[src/rtl/uart_rx_fifo.sv]
// rtl/uart_rx_fifo.sv - UART receiver with majority-vote sampling, error detection and FWFT output FIFO
module uart_rx_fifo #(
    parameter int  N_BITS     = 8,
    parameter int  PARITY     = 0,
    parameter int  STOP_BITS  = 1,
    parameter int  SAMPLING   = 16,
    parameter real F_CLOCK    = 50.0e6,
    parameter int  BAUDRATE   = 9600,
    parameter int  FIFO_DEPTH = 4
) (
    input  logic              i_clk,
    input  logic              i_reset,
    input  logic              i_rx,
    input  logic              i_ready,
    output logic              o_valid,
    output logic [N_BITS-1:0] o_data,
    output logic              o_parity_err,
    output logic              o_frame_err,
    output logic              o_rx_done,
    output logic              o_overrun,
    output logic              o_busy
);
    localparam int DIV_R = $rtoi(F_CLOCK / (real'(BAUDRATE) * real'(SAMPLING)) + 0.5);
    localparam int DIV   = (DIV_R < 1) ? 1 : DIV_R;
    localparam int TW    = $clog2(DIV + 1);
    localparam int SW    = $clog2(SAMPLING);
    localparam int BW    = $clog2(N_BITS + 1);
    localparam int PW    = $clog2(FIFO_DEPTH);
    localparam int CW    = PW + 1;
    localparam int EW    = N_BITS + 2;
    localparam int H     = SAMPLING / 2;

    typedef enum logic [2:0] {S_IDLE, S_START, S_DATA, S_PARITY, S_STOP, S_BRK_WAIT} state_t;

    logic [TW-1:0] tick_cnt_q;
    logic          tick;
    logic          rx_meta_q, rx_q;

    assign tick = (tick_cnt_q == TW'(DIV - 1));

    always_ff @(posedge i_clk or posedge i_reset) begin
        if (i_reset) begin
            tick_cnt_q <= '0;
            rx_meta_q  <= 1'b1;
            rx_q       <= 1'b1;
        end else begin
            tick_cnt_q <= tick ? '0 : tick_cnt_q + 1'b1;
            rx_meta_q  <= i_rx;
            rx_q       <= rx_meta_q;
        end
    end

    state_t            state_q;
    logic [SW-1:0]     s_q;
    logic [BW-1:0]     bit_q;
    logic [1:0]        smp_q;
    logic [N_BITS-1:0] data_q;
    logic              par_err_q, frm_err_q;
    logic              rx_done_q, push_q;
    logic [EW-1:0]     push_data_q;
    logic              maj, end_bit, mid_bit, par_bad;

    // Third sample is taken live; the vote is used on that same tick.
    assign maj     = (smp_q[0] & smp_q[1]) | (smp_q[0] & rx_q) | (smp_q[1] & rx_q);
    assign end_bit = (s_q == SW'(SAMPLING - 1));
    assign mid_bit = (s_q == SW'(H + 1));
    assign par_bad = (^data_q) ^ maj ^ (PARITY == 1);

    always_ff @(posedge i_clk or posedge i_reset) begin
        if (i_reset) begin
            state_q     <= S_IDLE;
            s_q         <= '0;
            bit_q       <= '0;
            smp_q       <= 2'b11;
            data_q      <= '0;
            par_err_q   <= 1'b0;
            frm_err_q   <= 1'b0;
            rx_done_q   <= 1'b0;
            push_q      <= 1'b0;
            push_data_q <= '0;
        end else begin
            rx_done_q <= 1'b0;
            push_q    <= 1'b0;
            case (state_q)
                S_IDLE: if (!rx_q) begin
                    state_q   <= S_START;
                    s_q       <= '0;
                    bit_q     <= '0;
                    par_err_q <= 1'b0;
                    frm_err_q <= 1'b0;
                end
                S_BRK_WAIT: if (rx_q) state_q <= S_IDLE;
                default: if (tick) begin
                    s_q <= end_bit ? '0 : s_q + 1'b1;
                    if (s_q == SW'(H - 1)) smp_q[0] <= rx_q;
                    if (s_q == SW'(H))     smp_q[1] <= rx_q;
                    if (mid_bit) begin
                        case (state_q)
                            S_START:  if (maj) state_q <= S_IDLE;
                            S_DATA:   data_q <= (data_q >> 1) | (N_BITS'(maj) << (N_BITS - 1));
                            S_PARITY: par_err_q <= par_bad;
                            S_STOP: begin
                                frm_err_q <= frm_err_q | ~maj;
                                if (bit_q == BW'(STOP_BITS - 1)) begin
                                    rx_done_q   <= 1'b1;
                                    push_q      <= 1'b1;
                                    push_data_q <= {data_q, par_err_q, frm_err_q | ~maj};
                                    state_q     <= (data_q == '0 && !maj) ? S_BRK_WAIT : S_IDLE;
                                end
                            end
                            default: ;
                        endcase
                    end
                    if (end_bit) begin
                        case (state_q)
                            S_START: begin
                                state_q <= S_DATA;
                                bit_q   <= '0;
                            end
                            S_DATA: begin
                                if (bit_q == BW'(N_BITS - 1)) begin
                                    state_q <= (PARITY != 0) ? S_PARITY : S_STOP;
                                    bit_q   <= '0;
                                end else begin
                                    bit_q <= bit_q + 1'b1;
                                end
                            end
                            S_PARITY: begin
                                state_q <= S_STOP;
                                bit_q   <= '0;
                            end
                            S_STOP: bit_q <= bit_q + 1'b1;
                            default: ;
                        endcase
                    end
                end
            endcase
        end
    end

    logic [EW-1:0] mem_q [FIFO_DEPTH];
    logic [PW-1:0] wr_ptr_q, rd_ptr_q;
    logic [CW-1:0] count_q, count_d;
    logic [EW-1:0] head_q, head_d;
    logic          pop, full, push_ok;

    assign pop     = i_ready & o_valid;
    assign full    = (count_q == CW'(FIFO_DEPTH));
    assign push_ok = push_q & (~full | pop);
    assign count_d = count_q + CW'(push_ok) - CW'(pop);

    // Head is registered so it holds its last value once the FIFO drains.
    always_comb begin
        head_d = head_q;
        if (pop && count_q > CW'(1))
            head_d = mem_q[PW'(rd_ptr_q + 1'b1)];
        else if (push_ok && (count_q == '0 || (pop && count_q == CW'(1))))
            head_d = push_data_q;
    end

    always_ff @(posedge i_clk) begin
        if (push_ok) mem_q[wr_ptr_q] <= push_data_q;
    end

    always_ff @(posedge i_clk or posedge i_reset) begin
        if (i_reset) begin
            wr_ptr_q <= '0;
            rd_ptr_q <= '0;
            count_q  <= '0;
            head_q   <= '0;
        end else begin
            if (push_ok) wr_ptr_q <= wr_ptr_q + 1'b1;
            if (pop)     rd_ptr_q <= rd_ptr_q + 1'b1;
            count_q <= count_d;
            head_q  <= head_d;
        end
    end

    assign o_valid                            = (count_q != '0);
    assign {o_data, o_parity_err, o_frame_err} = head_q;
    assign o_rx_done                          = rx_done_q;
    assign o_overrun                          = push_q & ~push_ok;
    assign o_busy                             = (state_q != S_IDLE);
endmodule
[config.mk]
export PLATFORM = asap7
export DESIGN_NAME = uart_rx_fifo
export DESIGN_NICKNAME = d
export VERILOG_FILES = /design/src/rtl/uart_rx_fifo.sv
export SDC_FILE = /design/constraint.sdc
export NUM_CORES = 1
export LEC_CHECK = 0
export BUFFER_PORTS_ARGS = -buffer_cell BUFx2_ASAP7_75t_R
export CAP_MARGIN = 20
export CORE_MARGIN = 2
export CORE_UTILIZATION = 32
export CORNER = BC
export DETAILED_ROUTE_END_ITERATION = 12
export GPL_TIMING_DRIVEN = 0
export PLACE_DENSITY_LB_ADDON = 0.08
export SETUP_SLACK_MARGIN = 2.0
export SLEW_MARGIN = 30
export SYNTH_ARGS = -nofsm -noshare
export SYNTH_HDL_FRONTEND = slang
export SYNTH_SLANG_ARGS = --single-unit
[constraint.sdc]
# times in ps, capacitances in fF
create_clock -name i_clk -period 270 [get_ports i_clk]
set_input_delay 13.5 -clock i_clk [delete_from_list [all_inputs] [get_ports i_clk]]
set_output_delay 13.5 -clock i_clk [all_outputs]
set_load 1 [all_outputs]
Word level (Yosys, flattened, before mapping). Memories as Yosys holds them, arrays and structs flattened. Index checks and enable logic that the tools add are counted.

Output and inout bits: 14. Memories: 1. Register bits after elaboration: 62. RAM bits: 40.

Reductions and logical operators: 32. Add/subtract/negate cells: 7. Bitwise operators: 17. Order comparisons: 1. Mux-type cells: 40. Equality and inequality tests: 15.

Memory list: mem_q (words 4, bits a word 10, read ports 1, clocked after Yosys merged registers in 0, write ports 1, line 141) `logic [EW-1:0] mem_q [FIFO_DEPTH];`.

Operator list (number): $mux 3 (9); $mux 4 (6); $mux 10 (2); $reduce_and 5->1 (4); $pmux 4 s2 (2); $mux 1 (14); $eq 4x4->1 const B (3); $pmux 3 s2 (2); $pmux 4 s3 (1); $reduce_and 3->1 (4); $reduce_bool 2->1 (6); $add 9x1->9 const B (1); $eq 3x3->1 const B (3); $eq 9x9->1 const B (1); $mux 9 (1); $pmux 3 s3 (1); $reduce_bool 3->1 (3); $add 4x1->4 const B (2); $eq 4x3->1 const B (2); $logic_not 8->1 (1); $or 7x8->8 (1); $reduce_xor 8->1 (1); $and 1x1->1 (6); $eq 3x1->1 const B (2); other kinds (18) (34).

Logic depth before layout (Yosys ltp). Gate-level depths: netlist (run 1).

Depth in word-level cells: 14. Depth in mapped cells: 8. Gate-level depth less buffers: 8.

Worst setup path before layout (run 1). OpenSTA, ideal clock, no wires.

Kind: flip-flop to flip-flop. Start: register count_q[1]. End: register count_q[2]. Setup time: 14.7 ps. Cell stages (with the launch flop): 8. Clock period less this slack: 225.8 ps. Required time: 255.3 ps. Setup slack: 44.2 ps. Buffers on the path: 0. Data arrival time: 211.1 ps. Path through: DFFASRHQNx1 > AND4x1 > OR2x2 > XNOR2x2 > AND2x2 > FAx1 > XNOR2x2 > XNOR2x2.

Word-level cells in the longest chain between the ends: 6.

RTL lines: start, declared (line 143) `logic [CW-1:0] count_q, count_d;`; start signal, assigned (line 174) `count_q <= count_d;`; $reduce_bool 3->1 or $eq 3x3->1 (tied branches) (line 179, 148); $and 1x1->1 or $not 1->1 (tied branches) (line 147, 149); $or 1x1->1 (line 149) `assign push_ok = push_q & (~full | pop);`; $and 1x1->1 (line 149); $add 3x1->3 (line 150) `assign count_d = count_q + CW'(push_ok) - CW'(pop);`; $sub 3x1->3 (*) (line 150); named net count_d[2] (line 143).

The timed path passes the listed nets; every way through them passes the cells marked *. A chain may end at the register's enable or synchronous reset.

Worst setup path in the final report (run 1). Ends and elaborated chain as after synthesis.

==> results summary, run 1 <==
The critical path in this run is classified as register to register. The async set-or-reset flop fraction in the synthesized netlist came out at 0.608. The global route total overflow came out at 0. STA classifies the critical path startpoint as a register. The starting DRC count in detailed routing is 91. For this run, the total global-route usage over all layers was measured as 0.0445. The wire length of the first global-routing pass came out at 2.18 mm. The flow ran to the end, and the final reports show no timing, DRC or antenna violations.

The average via count per standard cell came out at 6.32. The critical path ends at count_q[2]. The period utilization is 0.878. The tightest min-delay check is of the primary input to register type.

The starting density of the core is 0.331. Detailed placement ended at an HPWL of ~990 um. The number of clock sinks seen by CTS came out at about 100. The total DRC errors in the routed layout is 0. The compound-gate portion of the synthesized area is 0.210. The number of cells traversed by the worst register-to-register path is 7.

The number of different library cells in the post-synthesis netlist came out at 41. The final-report setup violation count is 0. For this run, the top clock speed supported by timing is 4.22 GHz.

Summing all non-filler instances in the final layout gives an area of 85.1 um2. The tree is rooted in a BUFx4_ASAP7_75t_R. The arithmetic-cell share of the synthesized area counting full adders, half adders and majority gates came out at 0.00449.

The max-slew violation count is 0. The number of maximum-capacitance constraint violations is 0. The final period demand of the worst path is about 240 ps. The core outline area is between 200 and 250 um2. After synthesis the cells add up to 74.7 um2. The critical path arrival came out at 278 ps. The boundary pin count came out at 18.

For this design the static power due to leakage is 48.1 nW. The worst-case IR drop observed on VDD is 0.00558 V. Sorting the synthesized cells by area gives the leading types as DFFASRHQNx1_ASAP7_75t_R (31%), DFFHQNx1_ASAP7_75t_R (16%), AOI21x1_ASAP7_75t_R (6.2%). Between clock sinks in the finished design, the worst skew comes to 4.82 ps.

The length of the first detailed-routing pass in iterations is 2. The origin of the critical flop-to-flop path is count_q[1]. The longest individual stage delay on the worst path is 61 ps. The fraction of final layout cells sized beyond drive strength 1 came out at 0.297.

The synthesis-to-layout area growth is 14.0%. The endpoint identified for the worst register-to-register timing path is count_q[2]. The top cell type's share of synthesized area is 0.315. The fraction of the yosys area taken by sequential cells is 0.471.

The net count reported at finish came out at 620. The CTS tree is done. Dividing the detail-routed wire length by the instance count gives 1.81 um. The slowest stage of the critical path is the DFFASRHQNx1_ASAP7_75t_R cell.

The main combinational cell family by area after synthesis is compound AO/OA/AOI/OAI gates. The global placement routability congestion came out at 0.528. Of the total synthesized cell area, the portion taken by AND, OR, NAND and NOR gates is 0.203.

The die footprint is between 300 and 400 um2. The port buffer count is 17. At the pin with the least slew margin, the transition time is just over 100 ps.

The antenna diode instance count is 0. The cell area reported after detailed placement is 82.4 um2. Of all cell types, the one taking the most synthesized area is DFFASRHQNx1_ASAP7_75t_R. The count of nets left with antenna violations after detail routing is 0. The width of the die came out at 19.3 um. The via count of the first global-routing pass came out at 4,400. In this run the register-to-register setup slack is 33 ps.

The number of instances in the synthesized netlist is 515. The worst slew margin relative to its limit is 0.686. The row count is 55. The clock edge transition at the registers on the reported setup and hold paths came out at 26 ps. Clock tree synthesis inserted a total of 9 buffers. The count of synthesis-stage warnings from yosys came out at 1. In the synthesized netlist the dominant register cell turns out to be DFFASRHQNx1_ASAP7_75t_R. By instance count, the cell type seen most on the critical path is XNOR2x2_ASAP7_75t_R. The number of buffers on the longest clock path is 2. The number of gates resized after CTS came out at 0.

The cell area power density is 15,400 nW/um2. The later-pin clock latency in the skew report is ~52 ps. The via count of the routed design is between 4k and 5k.

The mean instance size in the synthesized netlist came out at 0.145 um2. The routed wire length is 1.32 mm. Setup total negative slack on the finished layout was measured at 0 ps. The critical path goes through AND4x1 -> OR2x2 -> XNOR2x2 -> AND2x2 -> FAx1 -> XNOR2x2 -> XNOR2x2. The die is 19.3 um tall. The launch point of the critical path is count_q[1]. The hold violation total from the final report is 0.

The number of H-tree levels is 3. The data required time of the worst path is 311 ps. The critical path capture point type is a register. The number of storage elements in the synthesis netlist is 102. Setup repair after global routing left no endpoint under its margin. The xor and xnor fraction of the mapped netlist area came out at 0.0453. Entering global routing, the biggest net connects 27 pins.

Of all nets on the critical path, the largest fanout is 5.
==> cell usage in the layout, fill, tap and decap left out, drive strengths merged, types with 3 or more instances in the layout <==
cell type | Yosys | routed
AO221 | 12 | 12
OA21 | 40 | 40
DFFHQN | 40 | 40
AO21 | 19 | 19
AOI21 | 40 | 40
INV | 61 | 66
AO32 | 6 | 6
OR3 | 9 | 9
NAND2 | 45 | 45
TIEHI | 1 | 62
AND3 | 21 | 21
BUF | 28 | 66
OR4 | 4 | 4
AND4 | 9 | 9
XNOR2 | 17 | 17
XOR2 | 4 | 4
OR5 | 3 | 3
OAI22 | 13 | 13
AND5 | 6 | 6
DFFASRHQN | 62 | 62
OR2 | 4 | 4
AND2 | 39 | 39
OAI21 | 5 | 5
NOR2 | 21 | 21
==> cells in the mapped netlist (2+ instances only) <==
library cell and number:
OAI22x1_ASAP7_75t_R 13, BUFx6f_ASAP7_75t_R 2, OAI21x1_ASAP7_75t_R 5, OR2x2_ASAP7_75t_R 4, OA21x2_ASAP7_75t_R 40, NAND2x1_ASAP7_75t_R 44
BUFx2_ASAP7_75t_R 24, OR4x1_ASAP7_75t_R 4, AO21x1_ASAP7_75t_R 18, DFFHQNx1_ASAP7_75t_R 40, AO32x1_ASAP7_75t_R 6, INVx1_ASAP7_75t_R 60
XOR2x2_ASAP7_75t_R 4, AO221x1_ASAP7_75t_R 11, AND3x1_ASAP7_75t_R 21, XNOR2x2_ASAP7_75t_R 16, AOI21x1_ASAP7_75t_R 40, DFFASRHQNx1_ASAP7_75t_R 62
AND2x2_ASAP7_75t_R 38, OR3x1_ASAP7_75t_R 9, NOR2x1_ASAP7_75t_R 21, OR5x1_ASAP7_75t_R 3, AND4x1_ASAP7_75t_R 8, AND5x1_ASAP7_75t_R 5
==> registers in the layout, summed over array words and instances, names as in the netlist <==
signal       flops
mem_q           40
head_q          10
push_data_q     10
tick_cnt_q       9
data_q           8
bit_q            4
s_q              4
count_q          3
state_q          3
rd_ptr_q         2
smp_q            2
wr_ptr_q         2
frm_err_q        1
par_err_q        1
push_q           1
rx_meta_q        1
rx_q             1
==> final cells by class <==
class | instances | area [um2]
clock inverters | 6 | 0.875
plain buffers | 28 | 2.25
flip-flops and latches | 102 | 35.2
multi-input cells | 323 | 34.5
inverters | 61 | 2.70
well taps | 110 | 3.21
clock buffers | 10 | 1.15
repair buffers | 28 | 2.54
fillers | 1087 | 140
tie cells | 62 | 2.71
==> per-layer routing <==
metal | track usage | wire length [um] | up-vias
M7 | 0 | 0 | -
M2 | 0.103 | 580 | 2628
M1 | - | - | 1867
M4 | 0.0124 | 57 | 15
M6 | 0 | 0 | 0
M5 | 0.00932 | 16 | 0
M3 | 0.0914 | 665 | 105
==> kinds of logic after synthesis <==
family                   count (synthesis)
AND/OR/NAND/NOR                        163
AO/OA/AOI/OAI                          137
flip-flops                             102
buffers and inverters                   89
XOR/XNOR                                21
adder cells (fa/ha/maj)                  2
other                                    1
==> timing repair <==
| action | 4_1_cts | 5_1_grt |
|---|---|---|
| hold buffers | 9 | 0 |
| setup buffers | 0 | 0 |
| hold endpoints to repair | 30 | 0 |
| endpoints found under the setup margin | 0 | 0 |
==> power breakdown <==
group          internal (mW)  total (mW)  switching, mW
logic                  0.214       0.416          0.203
registers              0.509       0.544         0.0352
clock network          0.126       0.348          0.222
==> worst max-delay path, delay by kind of cell (launching register included) <==
family | cells | cell delay (ps)
DFF | 1 | 61
xor gates and xnor gates | 3 | 76
adders and majority gates | 1 | 17
and+or+nand+nor | 3 | 72
==> stage by stage <==
step / worst slack [ps] / total power, mW / cells / utilization / hold slack (ps)
finish: 32.9 / 1.31 / 730 / 0.378 / 5.28
detailed placement: 33.2 / 0.983 / 705 / 0.366 / 14.8
global placement: 23.2 / 0.978 / 703 / 0.363 / 14.8
CTS: 31.8 / 1.33 / 730 / 0.378 / 3.13
global route: 26.8 / 1.36 / 730 / 0.378 / 2.50
floorplan: 44.2 / 0.908 / 576 / - / 3.53
==> how the worst min path moves through the flow <==
stage | to | slack, ps | cells after the start | from
floorplan | rx_meta_q | 4 | 0 | i_rx
global placement | rx_meta_q | 15 | 1 | i_rx
detailed placement | rx_meta_q | 15 | 1 | i_rx
CTS | rx_meta_q | 3 | 5 | i_rx
global route | rx_meta_q | 3 | 5 | i_rx
finish | rx_meta_q | 5 | 5 | i_rx
(Power assumes the default switching activity.)
==> run 2, diff against run 1 <==
Settings changed: ABC_AREA set to 1.
==> run 2 against run 1 <==
  * Clock skew shrank 0.26 ps
  * Hold slack gained 0.35 ps
  * Power shrank 36%
  * Critical path type unchanged
==> results summary, run 2 <==
The count of synthesis-stage warnings from yosys is 1. Measured against its own limit, the worst slew margin works out to 0.790. The post-route clock skew is 4.55 ps. The starting DRC count in detailed routing came out at 107. The number of instances in the synthesized netlist is 591. The cell depth of the worst hold path is 4.

The total clock buffers created by CTS came out at 9. The longest individual stage delay on the worst path came out at around 60 ps. In this run the number of cells on the critical path is 8. The maximum net fanout on the critical path is 5. The port buffer count came out at 17. In this run the worst hold path is classified as primary input to register. Across every metal layer, demand over resource in global routing totals 0.0482. For the final routed database, the setup TNS stands at 0 ps.

The data required time of the worst path came out at a little over 300 ps. The final hold slack came out at 5.64 ps. DFFASRHQNx1_ASAP7_75t_R takes more of the synthesized area than any other cell. Derived from the worst setup path, the maximum achievable clock frequency is 4.40 GHz.

The basic-gate share of the synthesized area counting and, or, nand and nor cells came out at 0.240. The via count of the first global-routing pass is 4,715. The average wire per standard cell came out at 1.90 um. The number of different library cells in the post-synthesis netlist is 38. The width of the die came out at 19.7 um. Setup violations remaining at the end of the flow were counted as 0. The sum of internal, switching and leakage power is 834 uW. The final period demand of the worst path is between 200 and 250 ps. The worst-case setup margin in the final layout came out at 42.8 ps. The max-slew violation count came out at 0. The synthesis-to-layout area growth came out at 13.2%. Counting along the longest clock path gives a buffer depth of 2. The worst setup slack after placement is 43.6 ps. Setup repair after global routing left no endpoint under its margin. For this design the ratio of total power to cell area is 9300 nW/um2. In this run the count of I/O pins placed on the die edge is 18.

The number of clock sinks seen by CTS is 102. Data arrives at the worst endpoint at 266 ps. STA classifies the critical path endpoint as a register.

The clock edge transition at the registers on the reported setup and hold paths is approximately 24 ps. Yosys instantiated no cell more often than INVx1_ASAP7_75t_R. The core outline area came out at 241 um2.

The total standard cell area after synthesis is 79.2 um2. In the synthesized netlist, the cells that appear most often are INVx1_ASAP7_75t_R (90), NOR2x1_ASAP7_75t_R (88), NAND2x1_ASAP7_75t_R (76), AO21x1_ASAP7_75t_R (71), DFFASRHQNx1_ASAP7_75t_R (62). The die footprint came out at between 300 and 400 um2.

Before antenna repair, the detailed router went through 4 iterations. The mean instance size in the synthesized netlist came out at around 0.13 um2. In this run, post-CTS repair resized a total of 0 instances. The number of fill cells in the layout came out at 1,212. The register with the most flip-flops in the final layout is mem_q.

The critical path buffer and inverter count is 1. The main combinational cell family by area after synthesis is simple AND/OR/NAND/NOR gates. The kind of cell adding the most delay to the critical path is simple AND/OR/NAND/NOR gates. The most repeated library cell on the critical path is NAND2x1_ASAP7_75t_R. In the synthesized netlist the dominant register cell turns out to be DFFASRHQNx1_ASAP7_75t_R.

The initial utilization of the core area, before any placement, comes to 0.329. The maximum vdd drop came out at 0.00233 V. Of the available clock period, the critical path in the final layout requires 0.842. Walking the worst path, the cells encountered are NAND2x1 -> INVx1 -> NAND2x1 -> NAND2x1 -> XOR2x2 -> NOR2x1 -> FAx1 -> XOR2x2.

The root buffer cell chosen for the clock tree is BUFx4_ASAP7_75t_R. The kind of start point of the critical path is a register. The library cell used most frequently in the layout, excluding fill and tap cells, is INVx1_ASAP7_75t_R.

The xor and xnor fraction of the mapped netlist area is 0.0445. For the worst flop-to-flop path, the logic depth is 8. The arithmetic-cell share of the synthesized area counting full adders, half adders and majority gates came out at 0.00423. The global route total overflow is 0. The die is slightly below 20 um tall. The hold violation total from the final report came out at 0. Max-cap violations in this run came to 0. The compound-gate portion of the synthesized area came out at 0.190. The average via count per standard cell came out at 6.15. The slowest cell on the critical path is DFFASRHQNx1_ASAP7_75t_R.

The top cell type's share of synthesized area came out at 0.297. The leakage power of the design is 49.8 nW. The via count of the routed design is 4,980. The later pin in the worst-skew pair is clocked with a latency of 51 ps. The total DRC errors in the routed layout came out at 0. Once detail routing completed, the nets flagged for antenna violations numbered 0.

The row count is 57. The register with the most flip-flops in the layout has 40 of them. The fraction of the yosys area taken by sequential cells came out at 0.444. The largest registers in the layout are mem_q: 40 flops, head_q: 10 flops, push_data_q: 10 flops. Ranked by total cell area, the synthesized netlist is headed by DFFASRHQNx1_ASAP7_75t_R (30%), DFFHQNx1_ASAP7_75t_R (15%), NOR2x1_ASAP7_75t_R (9.7%). The net count reported at finish is 696. The fraction of final layout cells sized beyond drive strength 1 is 0.180. In the layout the commonest cells are INVx1_ASAP7_75t_R (89), NOR2x1_ASAP7_75t_R (88), NAND2x1_ASAP7_75t_R (76), AO21x1_ASAP7_75t_R (71). The routed wire length is 1.54 mm.

The CTS tree is done. The async set-or-reset flop fraction in the synthesized netlist is 0.608. The wire length of the first global-routing pass is 2.40 mm. The number of antenna diodes in the final layout is 0. Routability-driven placement finished with a final weighted congestion of 0.526.

The number of H-tree levels is 3. For the pin with the worst max-slew slack, the measured transition is 67.2 ps. The detailed placement HPWL is 1.14 mm.

The flow ran to the end, and the final reports show no timing, DRC or antenna violations. The number of storage elements in the synthesis netlist is 102. The category of the most critical setup path is register to register. The largest net degree at the start of global routing is 26.
-- run 2: final timing paths --
check	startpoint	endpoint	slack [ps]
worst max register to register	count_q[1]	count_q[2]	43
worst min register to register	rx_meta_q	rx_q	31
min in group asynchronous	i_reset	data_q[2]	7
worst min-delay path	i_ready	rd_ptr_q[1]	6
max in group asynchronous	i_reset	smp_q[0]	197
worst max-delay path	count_q[1]	count_q[2]	43
-- run 2: cell families after synthesis --
group	count (synthesis)
AOI/OAI and AO/OA	143
xor gates and xnor gates	22
adders and majority gates	2
buffers and inverters	118
DFF	102
other	1
and+or+nand+nor	203
-- run 2: layer usage --
metal	track usage	routed length [um]	vias up	share of wire
M7	0	0	-	0
M6	0	0	0	0
M5	0.0133	29	0	0.019
M4	0.00849	62	26	0.040
M3	0.0934	726	126	0.47
M2	0.120	721	2833	0.47
M1	-	-	1995	-
-- run 2: worst min-delay path: cells and delay by family --
kind	cells	cell delay (ps)
buffers and inverters	2	25
AOI/OAI and AO/OA	1	17
and+or+nand+nor	1	13
-- run 2: per-stage QoR --
| stage | utilization | cells | area [um2] |
|---|---|---|---|
| global route | 0.372 | 810 | 89.7 |
| detailed placement | 0.361 | 785 | 87.0 |
| CTS | 0.372 | 810 | 89.7 |
| floorplan | - | 652 | 81.9 |
| global placement | 0.359 | 783 | 86.5 |
| finish | 0.372 | 810 | 89.7 |
-- run 2: area by class of cell --
type / instances / area [um2] / area share
Inverter: 92 / 4.10 / 0.0457
Clock buffer: 13 / 1.69 / 0.0189
Tap cell: 114 / 3.32 / 0.0371
Multi-Input combinational cell: 370 / 37.9 / 0.423
Buffer: 26 / 2.01 / 0.0224
Tie cell: 62 / 2.71 / 0.0302
Clock inverter: 3 / 0.292 / 0.00325
Timing Repair Buffer: 28 / 2.45 / 0.0273
Sequential cell: 102 / 35.2 / 0.392
-- run 2: timing repair --
| action | CTS | global route |
|---|---|---|
| setup buffers | 0 | 0 |
| endpoints found under the setup margin | 0 | 0 |
| hold buffers | 9 | 0 |
| hold endpoints to repair | 24 | 0 |
-- run 2: power breakdown --
part | switching, mW | leakage (nW) | internal [mW]
Clock | 0.203 | 1.64 | 0.168
Combinational | 0.0183 | 35.3 | 0.00655
Sequential | 0.000324 | 12.9 | 0.438
Total | 0.221 | 49.8 | 0.613
==> run 3, diff against run 2 <==
Clock period 270 ps to 199 ps, I/O delays scaled along.
==> run 3 against run 2 <==
  * Register-to-register slack worse by 40 ps
  * Largest power group unchanged
  * Non-clock buffer count is 38 higher
  * Critical endpoint is now state_q[0]
  * Critical path depth did not move
  * Clock power is 24% higher
  * Largest cell class unchanged
  * Utilization up 1.7 points
==> results summary, run 3 (synthesized netlist as in run 2, its figures left out) <==
The clock reaches the later pin of the worst-skew pair after about 50 ps. In the layout the commonest cells are INVx1_ASAP7_75t_R (88), NOR2x1_ASAP7_75t_R (87), NAND2x1_ASAP7_75t_R (73), AO21x1_ASAP7_75t_R (71). For the pin with the worst max-slew slack, the measured transition is 50.7 ps. The pre-antenna-repair detailed-routing pass consisted of 4 iterations. The hold violation total from the final report was 0. The final cell count without fillers is 848. The clock edge transition at the registers on the reported setup and hold paths came out at 23 ps.

The period utilization is 0.984. The post-route clock skew came out at around 3.4 ps. The total M3 wirelength after detailed routing is 731 um. The number of H-tree levels is 3.

After detailed routing, the average wire length per cell comes to 1.81 um. For this design, the sink count on the clock tree is 102. The critical path is of the register to register type. After detailed routing, the number of remaining DRC violations is 0. The wire length on M2 is just over 700 um. The maximum vdd drop is 0.00389 V. Power spread over the standard cell area amounts to between 10,000 and 15,000 nW/um2. STA classifies the critical path endpoint as a register. Port buffering added 17 buffers. The width of the die came out at 19.7 um.

The detailed placement HPWL came out at 1.11 mm. After routing the design area is 93.7 um2. The via count of the first global-routing pass is around 4.9k. The first global-routing pass estimated around 2.4 mm of wire. The number of buffers on the longest clock path is 2. The cell count after placement came out at 785. The antenna diode instance count came out at 0. The final period demand of the worst path is slightly below 200 ps. The height of the chip came out at 19.7 um. The global placement routability congestion is 0.533. The cell area reported after detailed placement came out at 87.2 um2. The final hold slack came out at 4.21 ps. The floorplan step defined a core boundary enclosing 241 um2. The number of maximum-capacitance constraint violations came out at 0. The M4 wire length came out at approximately 56 um. Pin placement for this block handled 18 I/O pins. The final-report setup violation count is 0.

For this configuration, the core starts out at a cell density of 0.329. The number of flip-flops in the largest register came out at 40. The max-slew violation count is 0. In this run the worst hold path is classified as primary input to register. The fraction of the core area covered by cells at the end of the flow is 0.389. For this run, the post-layout net count is 734. The routed wire length came out at 1.53 mm. TritonCTS built the clock tree. In the final layout, the registers with the most flip-flops are mem_q: 40 flops, head_q: 10 flops, push_data_q: 10 flops. Setup repair after global routing could not meet its margin everywhere. At the worst endpoint, the required time is approximately 240 ps.

The total clock buffers created by CTS is 9. The run finished with clean final reports. The most common library cell in the layout ignoring fill and taps is INVx1_ASAP7_75t_R. The synthesis-to-layout area growth is 18.3%. The worst slew margin relative to its limit is 0.842. The average via count per standard cell is 6.06. The count of nets left with antenna violations once routing finished came out at 0. The largest net degree at the start of global routing is 28. Counting flops per register, the top entry is mem_q.

For the worst setup path, the data arrival time is 235 ps. The via count of the routed design is about 5.1k. The leakage power of the design is 55.9 nW. The total global-route track usage came out at 0.0481. The die footprint is around 390 um2. The cell at the root of the clock tree is BUFx4_ASAP7_75t_R. The row count came out at 57. The global route total overflow is 0. Of the cells placed in the final design, the portion with a size suffix greater than 1 is 0.230. In this run, the number of DRC markers left after iteration 0 of detailed routing was 63. The maximum net fanout on the critical path is 5. The worst setup path is launched from a register. The achievable clock frequency is 5.11 GHz.
[run 3: per-layer routing]
metal,track usage,share of wire,vias up
M5,0.0142,0.022,0
M7,0,0,-
M3,0.0934,0.48,136
M1,-,-,2071
M4,0.00969,0.037,32
M2,0.117,0.46,2896
M6,0,0,0
[run 3: metrics by stage]
stage,power [mW],setup TNS [ps],worst slack [ps]
final,1.09,0,3.22
after global routing,1.13,-7.48,-3.44
after CTS,1.10,-2.66,-2.66
after detailed placement,0.648,-482,-27.1
after global placement,0.643,-562,-47.6
after floorplan,0.639,-28.7,-17.2
[run 3: worst paths after layout]
path | to | from | slack (ps) | cells after the start
max reg2reg | state_q[0] | state_q[0] | 3 | 8
max in group asynchronous | smp_q[0] | i_reset | 154 | 6
min reg2reg | rx_q | rx_meta_q | 32 | 1
min | rx_meta_q | i_rx | 4 | 5
max | state_q[0] | state_q[0] | 3 | 8
min in group asynchronous | data_q[1] | i_reset | 11 | 6
[run 3: critical path: stages, from the launching register on]
cell and delay, ps:
DFFASRHQNx1_ASAP7_75t_R 54, INVx1_ASAP7_75t_R 22, NAND2x1_ASAP7_75t_R 14, NOR2x1_ASAP7_75t_R 19
NOR2x1_ASAP7_75t_R 14, NAND2x1_ASAP7_75t_R 12, NAND2x1_ASAP7_75t_R 19, AND2x2_ASAP7_75t_R 22
AOI21x1_ASAP7_75t_R 9
[run 3: final cells by class]
class / instances / area (um2)
timing repair buffer: 66 / 5.89
buffer: 26 / 2.36
inverter: 92 / 4.13
clock inverter: 5 / 0.700
tap: 114 / 3.32
fill: 1237 / 147
clock buffer: 11 / 1.25
tie: 62 / 2.71
sequential: 102 / 35.2
multi-input combinational: 370 / 38.2
[run 3: timing repair]
action | 4_1_cts | 5_1_grt
setup endpoints to repair | 71 | 43
hold endpoints to repair | 65 | 0
hold buffers | 9 | 0
gates cloned | 0 | 2
setup buffers | 20 | 16
gates resized for setup | 10 | 12
pin swaps | 7 | 10
[run 3: power by group]
part	internal [mW]	switching (mW)
clock	0.175	0.286
combinational	0.00941	0.0252
sequential	0.594	0.000588
